--- src/rtl/i2c_write_sequencer.sv ---
// Register-write sequencer feeding the I2C byte controller: START, {DevAddr,W}, RegAddr, WrData, STOP.
// Optional watchdog on the controller's Completed pulse is enabled by defining I2C_SEQ_TIMEOUT_EN.
module i2c_write_sequencer #(
  parameter int STOP_SETTLE = 4
`ifdef I2C_SEQ_TIMEOUT_EN
  ,
  parameter int TIMEOUT = 512
`endif
) (
  input  logic       i_clk,
  input  logic       i_rst,
  input  logic       i_start,
  input  logic [6:0] i_dev_addr,
  input  logic [7:0] i_reg_addr,
  input  logic [7:0] i_wr_data,
  input  logic       i_completed,
  output logic [1:0] o_op,
  output logic [7:0] o_data,
  output logic       o_busy,
  output logic       o_done,
  output logic       o_error,
  output logic [2:0] o_state
);

  typedef enum logic [2:0] {
    S_IDLE   = 3'd0,
    S_LAUNCH = 3'd1,
    S_ADDR   = 3'd2,
    S_REG    = 3'd3,
    S_DATA   = 3'd4,
    S_STOP   = 3'd5,
    S_DONE   = 3'd6
  } state_t;

  localparam logic [1:0] OP_STOP     = 2'd0;
  localparam logic [1:0] OP_START    = 2'd1;
  localparam logic [1:0] OP_CONTINUE = 2'd2;

  localparam int SW = (STOP_SETTLE > 1) ? $clog2(STOP_SETTLE) : 1;
  localparam logic [SW-1:0] SETTLE_LOAD = SW'(STOP_SETTLE - 1);

  state_t          r_state;
  logic [1:0]      r_op;
  logic [7:0]      r_data;
  logic            r_busy;
  logic            r_done;
  logic [7:0]      r_reg_addr;
  logic [7:0]      r_wr_data;
  logic [SW-1:0]   r_settle;

`ifdef I2C_SEQ_TIMEOUT_EN
  localparam int WW = $clog2(TIMEOUT + 1);
  localparam logic [WW-1:0] WD_LAST = WW'(TIMEOUT - 1);
  logic [WW-1:0]   r_wdog;
  logic            r_error;
  assign o_error = r_error;
`else
  assign o_error = 1'b0;
`endif

  // Handshake: a byte is launched when Data changes and is finished by a one-cycle
  // i_completed pulse; the next Op/Data are registered on that same edge.
  always_ff @(posedge i_clk) begin
    if (i_rst) begin
      r_state    <= S_IDLE;
      r_op       <= OP_STOP;
      r_data     <= 8'h00;
      r_busy     <= 1'b0;
      r_done     <= 1'b0;
      r_reg_addr <= 8'h00;
      r_wr_data  <= 8'h00;
      r_settle   <= '0;
`ifdef I2C_SEQ_TIMEOUT_EN
      r_wdog     <= '0;
      r_error    <= 1'b0;
`endif
    end else begin
      r_done <= 1'b0;
      case (r_state)
        S_IDLE: begin
          if (i_start) begin
            r_reg_addr <= i_reg_addr;
            r_wr_data  <= i_wr_data;
            r_op       <= OP_START;
            r_data     <= {i_dev_addr, 1'b0};
            r_busy     <= 1'b1;
            r_state    <= S_LAUNCH;
`ifdef I2C_SEQ_TIMEOUT_EN
            r_error    <= 1'b0;
`endif
          end
        end
        S_LAUNCH: begin
          r_op    <= OP_CONTINUE;
          r_state <= S_ADDR;
`ifdef I2C_SEQ_TIMEOUT_EN
          r_wdog  <= '0;
`endif
        end
        S_ADDR, S_REG, S_DATA: begin
          if (i_completed) begin
`ifdef I2C_SEQ_TIMEOUT_EN
            r_wdog <= '0;
`endif
            case (r_state)
              S_ADDR: begin
                r_data  <= r_reg_addr;
                r_state <= S_REG;
              end
              S_REG: begin
                r_data  <= r_wr_data;
                r_state <= S_DATA;
              end
              default: begin
                r_op     <= OP_STOP;
                r_data   <= 8'h00;
                r_settle <= SETTLE_LOAD;
                r_state  <= S_STOP;
              end
            endcase
          end
`ifdef I2C_SEQ_TIMEOUT_EN
          else if (r_wdog == WD_LAST) begin
            r_error  <= 1'b1;
            r_op     <= OP_STOP;
            r_data   <= 8'h00;
            r_settle <= SETTLE_LOAD;
            r_state  <= S_STOP;
          end else begin
            r_wdog <= r_wdog + WW'(1);
          end
`endif
        end
        // Op must stay STOP here so the controller's STOP_2 phase does not see RESTART.
        S_STOP: begin
          if (r_settle == '0) begin
            r_done  <= 1'b1;
            r_state <= S_DONE;
          end else begin
            r_settle <= r_settle - SW'(1);
          end
        end
        S_DONE: begin
          r_busy  <= 1'b0;
          r_state <= S_IDLE;
        end
        default: r_state <= S_IDLE;
      endcase
    end
  end

  assign o_op    = r_op;
  assign o_data  = r_data;
  assign o_busy  = r_busy;
  assign o_done  = r_done;
  assign o_state = r_state;

endmodule

--- config.mk ---
export PLATFORM = asap7
export DESIGN_NAME = i2c_write_sequencer
export DESIGN_NICKNAME = d
export VERILOG_FILES = /design/src/rtl/i2c_write_sequencer.sv
export SDC_FILE = /design/constraint.sdc
export NUM_CORES = 1
export LEC_CHECK = 0
export ABC_AREA = 1
export BUFFER_PORTS_ARGS = -buffer_cell BUFx3_ASAP7_75t_R
export CORE_MARGIN = 1
export CORE_UTILIZATION = 55
export CORNER = BC
export DETAILED_ROUTE_END_ITERATION = 8
export PLACE_DENSITY = 0.92
export REMOVE_ABC_BUFFERS = 1
export SETUP_SLACK_MARGIN = 15.0
export SLEW_MARGIN = 20
export SYNTH_ARGS = -nofsm -noshare
export SYNTH_HDL_FRONTEND = slang
export SYNTH_SLANG_ARGS = --single-unit
--- constraint.sdc ---
# times in ps, capacitances in fF
create_clock -name i_clk -period 218 [get_ports i_clk]
set_clock_uncertainty 15 [all_clocks]
set_input_delay 43.6 -clock i_clk [delete_from_list [all_inputs] [get_ports i_clk]]
set_output_delay 43.6 -clock i_clk [all_outputs]
set_load 2 [all_outputs]
==> qor.txt, run 1 <==
all-layer global routing usage: 7.999%
CTS Sinks: 33
Max stage delay on crit path: 49 ps
Max VDD drop: 0.009025 V
die area: 81.96 sq um
WP data required: 159 ps
share of the synthesized area in the top cell type: 35.16%
Crit. Startpoint: o_state[0]
kind of critical path: reg -> out
min-delay src: i_reg_addr[6]
most frequent cells in the layout: BUFx3, DFFHQNx1, NAND2x1
outcome: finished clean
Routed WL: 487 um
FP Rows: 25
Final setup viols: 0
hold_ws: 8.524 ps
most frequent CP cell: BUFx3
R2R Path Start: o_state[0]
slowest CP cell: DFFHQNx2
GR Overflow Total: 0
number of global-route vias before repair: 1907
Starting DRT DRC Count: 7
crit path launch type: flip-flop
Post-CTS Hold Buffers: 0
Antenna Violating Nets Remaining: 0
TritonCTS clock tree: built
Worst-path clk slew: 22 ps
placer congestion estimate: 0.4783
post-route cell area: 32.69 sq um
synth warn: 1
power per standard cell area: 37030 nW/um^2
unrepaired setup endpoints after global routing: yes
Fmax: 4971 MHz
Layout Nets: 282
Die Span X: 9.053 um
Post-Synthesis Cell Area: 27.37 sq um
Antenna diodes: 0
Worst-Skew Late Latency: 37 ps
# placed instances: 295
non-filler instance count after layout: 305
Crit. End Element: primary output
post-synthesis cell type count: 20
minimum clock period: 201.2 ps
global-route wire length before repair: 806 um
CTS H-tree depth: 2
WL per Instance: 1.597 um
utilization after layout: 68.98%
largest net degree at the start of global routing: 25
Synth area leader: DFFHQNx1
proportion of layout cells with a drive suffix above 1: 36.08%
critical-path cell list: INVx2 > BUFx3 > BUFx3
dpl cell area: 31.78 sq um
Mean Syn Cell Area: 0.1309 sq um
CP Data Arrival Time: 143 ps
Hold Fails Final Rpt: 0
drt pass-1 iters: 6
synth top area cells: DFFHQNx1, NAND2x1, OAI21x1
commonest non-fill, non-tap cell in the layout: BUFx3
Hold WC Path Type: in -> reg
max_slew headroom: 73.30%
die height: 9.053 um
Via density: 6.384
Cells after Synth: 209
HPWL after DPL: 371 um
PortBufs: 41
Slew @ Worst Pin: 85.43 ps
maxcap violations: 0
clk buf depth: 2
Synth Register Bits: 33
CP max FO: 11
Seq/Total Area, Yosys: 35.16%
# DRC: 0
total CTS buffers: 5
Clock Tree Root: BUFx2
initial core utilization: 57.75%
Core ar.: 47.39 sq um
I/O Pins: 43
Area Growth Syn to Fin: 19.44%
Pleak: 20.24 nW
max-slew violation count: 0
fin crit share: 92.28%
Via Count: 1947
metal layers:
| metal | vias to the layer above | routed length (um) | part of all wire [%] | global-route usage, % |
|---|---|---|---|---|
| M7 | - | 0 | 0 | 0 |
| M6 | 0 | 0 | 0 | 0 |
| M5 | 0 | 25 | 5.1 | 3.193 |
| M4 | 28 | 55 | 11 | 3.309 |
| M3 | 101 | 245 | 50 | 17.09 |
| M2 | 1020 | 160 | 33 | 15.28 |
| M1 | 798 | - | - | - |
synth_stat cells (all sizes together):
cell,number
BUF,18
OAI21,20
NAND3,13
TIELO,1
AO21,7
OA211,17
AOI21,16
AND3,3
INV,22
NOR2,10
OR4,15
DFFHQN,33
AND2,2
NAND2,32
stage by stage:
stage                     power, mW  setup slack (ps)  TNS, ps
after floorplan              0.9123            -42.70   -901.5
after global placement        1.072             25.05        0
after detailed placement      1.083             20.76        0
after CTS                     1.201             9.927        0
after global routing          1.251             12.77        0
final                         1.211             16.84        0
critical path: cells and delay by family (launching register included):
kind	cells	cell delay [ps]
DFF	1	49
buffers and inverters	3	55
final timing paths:
| check | endpoint | slack [ps] | cells past startpoint |
|---|---|---|---|
| max | o_state[0] | 17 | 3 |
| max reg2reg | o_data[1] | 23 | 8 |
| min reg2reg | o_op[0] | 29 | 3 |
| min | r_reg_addr[6] | 9 | 2 |
where the power goes:
group	switching, mW	internal [mW]	total (mW)
sequential	0.0412	0.354	0.395
combinational	0.408	0.285	0.693
clock	0.0750	0.0478	0.123
timing repair:
action,in CTS,in global routing
resized for setup,2,2
setup buffers,1,2
endpoints found under the setup margin,2,3
layout make-up:
type,count,area (sq um)
fill,229,14.70
inverter,22,1.021
multi-input combinational,135,14.81
tie,1,0.04374
sequential,33,9.637
timing repair buffer,57,5.161
clock buffer,7,0.5540
tap,50,1.458
flip-flops by register name (all words and copies together) (netlist names):
signal      flops
o_done          1
r_wr_data       8
o_state         3
o_busy          1
o_data          8
o_op            2
r_settle        2
r_reg_addr      8
kinds of logic (layout without fill, tap and decap cells):
logic type      Yosys count  after routing  synth area share (%)
compound gates           60             60                 24.83
simple gates             75             75                 29.30
other cells               1              1                0.1598
flops                    33             33                 35.16
buf+inv                  40             86                 10.55
Power figures use the tool's default switching activity.
==> run 2: changes to the inputs <==
--- a/config.mk
+++ b/config.mk
@@ -7,8 +7,10 @@
 export LEC_CHECK = 0
 export ABC_AREA = 1
 export BUFFER_PORTS_ARGS = -buffer_cell BUFx3_ASAP7_75t_R
+export CELL_PAD_IN_SITES_DETAIL_PLACEMENT = 0
+export CELL_PAD_IN_SITES_GLOBAL_PLACEMENT = 1
 export CORE_MARGIN = 1
-export CORE_UTILIZATION = 55
+export CORE_UTILIZATION = 43
 export CORNER = BC
 export DETAILED_ROUTE_END_ITERATION = 8
 export PLACE_DENSITY = 0.92
==> constraint.sdc (replaced) <==
# times in ps, capacitances in fF
create_clock -name i_clk -period 218 [get_ports i_clk]
set_clock_uncertainty 15 [all_clocks]
set_input_delay 32.7 -clock i_clk [delete_from_list [all_inputs] [get_ports i_clk]]
set_output_delay 32.7 -clock i_clk [all_outputs]
set_load 2 [all_outputs]
==> run 2 against run 1 <==
Compared with the run above:
- critical path depth unchanged
- maximum frequency up 3.7%
- hold slack worse by 3.4 ps
- clock power up 44%
- register-to-register slack about the same
- die area up 21%
- largest cell class unchanged
==> qor.txt, run 2 (synthesis results as in run 1) <==
final worst setup slack: 24.02 ps
placer congestion estimate: 0.5107
Pleak: 20.80 nW
TritonCTS clock tree: built
Placement Setup Slack: 22.77 ps
power per standard cell area: 36800 nW/um^2
GR Overflow Total: 0
FF+latch area: 9.623 sq um
Die Span X: 9.977 um
proportion of layout cells with a drive suffix above 1: 38.66%
Via density: 6.098
Hold Fails Final Rpt: 0
Antenna Violating Nets Remaining: 0
M2 wire length: 188 um
# resized after CTS: 0
maxcap violations: 0
commonest non-fill, non-tap cell in the layout: BUFx3
critical-path cell list: INVx1 > BUFx3 > BUFx3
CTS H-tree depth: 2
Max stage delay on crit path: 52 ps
FP Rows: 29
fin crit share: 88.98%
Via Count: 1994
Max VDD drop: 0.008862 V
PortBufs: 41
Fmax: 5155 MHz
Antenna diodes: 0
kind of critical path: reg -> out
CP Data Arrival Time: 146 ps
Layout Nets: 295
Crit. End Element: primary output
most frequent cells in the layout: BUFx3, DFFHQNx1, NAND2x1
slowest CP cell: DFFHQNx1
most frequent CP cell: BUFx3
fillers: 352
initial core utilization: 44.03%
# DRC: 0
CTS Sinks: 33
Starting DRT DRC Count: 39
unrepaired setup endpoints after global routing: no
M3 WL: 226 um
clk buf depth: 2
Routed WL: 497 um
utilization after layout: 54.84%
WP buf/inv: 3
crit path launch type: flip-flop
I/O Pins: 43
die height: 9.977 um
multi-input combinational cell area: 14.81 sq um
Clock Tree Root: BUFx2
Hold WC Path Type: in -> reg
uppermost routed layer: M5
Area Growth Syn to Fin: 24.56%
CP max FO: 10
WP data required: 170 ps
max-slew violation count: 0
all-layer global routing usage: 6.716%
die area: 99.54 sq um
number of global-route vias before repair: 1983
kind of cell adding the most delay to the critical path: buffers and inverters
Slew @ Worst Pin: 85.54 ps
total CTS buffers: 5
WL per Instance: 1.520 um
global-route wire length before repair: 844 um
Core ar.: 62.15 sq um
Post-CTS Setup Inserts: 0
Worst-Skew Late Latency: 38 ps
max_slew headroom: 73.27%
minimum clock period: 194.0 ps
outcome: finished clean
M4 routed WL: 52 um
drt pass-1 iters: 2
HPWL after DPL: 376.6 um
largest net degree at the start of global routing: 25
Final setup viols: 0
Worst-path clk slew: 25 ps
## run 2: cell types whose count changed in the layout (fill, tap and decap cells not counted), sizes merged
cell  delta
BUF     +14
## run 2: power breakdown
part           switching, mW  total (mW)  internal, mW
Combinational          0.402       0.681         0.279
Clock                 0.0790       0.177        0.0983
Sequential            0.0435       0.396         0.353
Total                  0.525        1.25         0.730
## run 2: stage by stage
stage | TNS (ps) | area, sq um | hold slack [ps] | cells | power (mW)
floorplan | -901.5 | 25.49 | 12.43 | 191 | 0.9123
global placement | 0 | 32.02 | 28.64 | 303 | 1.077
detailed placement | 0 | 32.02 | 29.27 | 303 | 1.084
CTS | 0 | 34.09 | 4.728 | 327 | 1.260
global route | 0 | 34.09 | 4.413 | 327 | 1.299
finish | 0 | 34.09 | 5.142 | 327 | 1.254
## run 2: metal layers
metal | GRT usage, % | vias up
M6 | 0 | 0
M7 | 0 | -
M2 | 14.23 | 1018
M3 | 12.63 | 116
M5 | 3.470 | 0
M4 | 2.629 | 35
M1 | - | 825
## run 2: tightest hold or removal path, cell delays in order
cell and delay (ps):
BUFx3 10, OAI21x1 5, NAND3x1 7, NAND2x1 10
AOI21x1 7
## run 2: final timing paths
path,from,endpoint,slack [ps],cells past startpoint
setup / recovery,o_state[0],o_state[0],24,3
hold / removal,i_dev_addr[2],o_data[3],5,5
hold reg to reg,o_op[0],o_op[0],30,3
setup reg to reg,o_state[1],o_state[1],24,7
## run 2: timing repair
item | in CTS | in global routing
hold buffers | 16 | 0
endpoints found under the setup margin | 0 | 0
hold endpoints to repair | 16 | 0
## run 2: area by class of cell
cell class / instances / share of cell area (%)
Multi-Input combinational cell: 135 / 43.46
Sequential cell: 33 / 28.23
Timing Repair Buffer: 70 / 17.62
Tap cell: 58 / 4.962
Inverter: 22 / 2.951
Clock buffer: 8 / 2.652
Tie cell: 1 / 0.1283
==> run 3: changes to the inputs <==
--- a/config.mk
+++ b/config.mk
@@ -10,10 +10,10 @@
 export CELL_PAD_IN_SITES_DETAIL_PLACEMENT = 0
 export CELL_PAD_IN_SITES_GLOBAL_PLACEMENT = 1
 export CORE_MARGIN = 1
-export CORE_UTILIZATION = 43
+export CORE_UTILIZATION = 47
 export CORNER = BC
 export DETAILED_ROUTE_END_ITERATION = 8
-export PLACE_DENSITY = 0.92
+export PLACE_DENSITY = 0.95
 export REMOVE_ABC_BUFFERS = 1
 export SETUP_SLACK_MARGIN = 15.0
 export SLEW_MARGIN = 20
==> constraint.sdc (replaced) <==
# times in ps, capacitances in fF
create_clock -name i_clk -period 240 [get_ports i_clk]
set_clock_uncertainty 15 [all_clocks]
set_input_delay 36 -clock i_clk [delete_from_list [all_inputs] [get_ports i_clk]]
set_output_delay 36 -clock i_clk [all_outputs]
set_load 2 [all_outputs]
==> run 3 against run 2 <==
Compared with the run above:
- final area decreased by 2.3%
- global-route usage shrank 0.083 points
- count of clock-buffer cells in the layout down 1
- flip-flop and latch count unchanged
- sequential power shrank 7.3%
- hold slack worse by 3.1 ps
- highest routed layer unchanged
- wire length decreased by 7.0%
- largest cell class unchanged
- largest power group unchanged
- first-iteration DRC count down 77%
- die area is 6.8% lower
==> qor.txt, run 3 (synthesis results as in run 1) <==
outcome: finished clean
total CTS buffers: 5
max_slew headroom: 74.83%
Worst-Skew Late Latency: 37 ps
# DRC: 0
die area: 92.74 sq um
Antenna diodes: 0
most frequent cells in the layout: BUFx3, DFFHQNx1, NAND2x1
commonest non-fill, non-tap cell in the layout: BUFx3
max-slew violation count: 0
placer congestion estimate: 0.5213
largest net degree at the start of global routing: 22
fin crit share: 89.23%
kind of critical path: reg -> reg
Clock Tree Root: BUFx2
Via Count: 1932
GR Overflow Total: 0
proportion of layout cells with a drive suffix above 1: 37.50%
Final setup viols: 0
Pleak: 20.11 nW
Max VDD drop: 0.006556 V
fillers: 316
drt pass-1 iters: 3
Hold WC Path Type: in -> reg
WP data required: 250 ps
Fmax: 4669 MHz
utilization after layout: 60.42%
Slew @ Worst Pin: 80.56 ps
Via density: 6.075
Area Growth Syn to Fin: 21.68%
power per standard cell area: 32500 nW/um^2
all-layer global routing usage: 6.633%
Layout Nets: 291
crit path launch type: flip-flop
CTS H-tree depth: 2
number of global-route vias before repair: 1810
die height: 9.630 um
CTS Sinks: 33
clk buf depth: 2
initial core utilization: 49.66%
aggregate negative setup slack: 0 ps
Core ar.: 55.11 sq um
Starting DRT DRC Count: 9
global-route wire length before repair: 768 um
unrepaired setup endpoints after global routing: no
HPWL after DPL: 354.6 um
Hold Fails Final Rpt: 0
CP Data Arrival Time: 224 ps
WL per Instance: 1.453 um
TritonCTS clock tree: built
Crit. End Element: flip-flop
Die Span X: 9.630 um
hold_ws: 2.084 ps
PortBufs: 41
maxcap violations: 0
Routed WL: 462 um
minimum clock period: 214.2 ps
FP Rows: 27
CP max FO: 9
I/O Pins: 43
Antenna Violating Nets Remaining: 0
Worst-path clk slew: 21 ps
run 3: area by class of cell:
class / count / area, sq um / area share [%]
timing repair buffer: 66 / 5.686 / 17.08
inverter: 22 / 1.006 / 3.021
tie: 1 / 0.04374 / 0.1313
multi-input combinational: 135 / 14.81 / 44.48
sequential: 33 / 9.623 / 28.90
tap: 54 / 1.575 / 4.729
clock buffer: 7 / 0.5540 / 1.664
run 3: power breakdown:
group          leakage (nW)  switching [mW]  internal, mW  total, mW
Sequential             5.35          0.0460         0.321      0.367
Clock                 0.348          0.0680        0.0434      0.111
Combinational          14.4           0.354         0.250      0.604
Total                  20.1           0.468         0.614       1.08
run 3: worst paths after layout:
path	startpoint	to	slack, ps	cells after the start
worst max-delay path	o_state[1]	o_data[2]	26	6
worst min-delay path	i_wr_data[4]	r_wr_data[4]	2	2
worst max register to register	o_state[1]	o_data[2]	26	6
worst min register to register	o_data[4]	o_data[4]	29	3
run 3: through the flow:
stage / power (mW) / cell area (sq um) / instances / setup WS [ps]
after floorplan: 0.8287 / 25.49 / 191 / -20.70
after global placement: 0.9604 / 31.55 / 295 / 23.19
after detailed placement: 0.9656 / 31.55 / 295 / 18.05
after CTS: 1.072 / 32.32 / 305 / 16.44
after global routing: 1.120 / 33.30 / 318 / 19.30
final: 1.082 / 33.30 / 318 / 25.84
run 3: what timing repair did:
action                                  in CTS  in global routing
resized for setup                            0                  0
endpoints found under the setup margin       2                  8
hold buffers                                 3                 11
pin swaps                                    1                  1
hold endpoints to repair                     3                 11
setup buffers                                0                  2
run 3: worst max-delay path: stages (launching register included):
cell      delay (ps)
DFFHQNx1          56
BUFx3             27
NOR2x1            17
AO21x1            37
NOR2x2            26
NAND2x1           12
AOI21x1           10
run 3: routing by layer:
layer	vias up	part of all wire [%]	global-route usage (%)	wire length, um
M3	87	47	12.71	216
M7	-	0	0	0
M5	0	5.8	3.122	27
M4	26	9.5	2.855	44
M1	816	-	-	-
M6	0	0	0	0
M2	1003	37	13.83	173
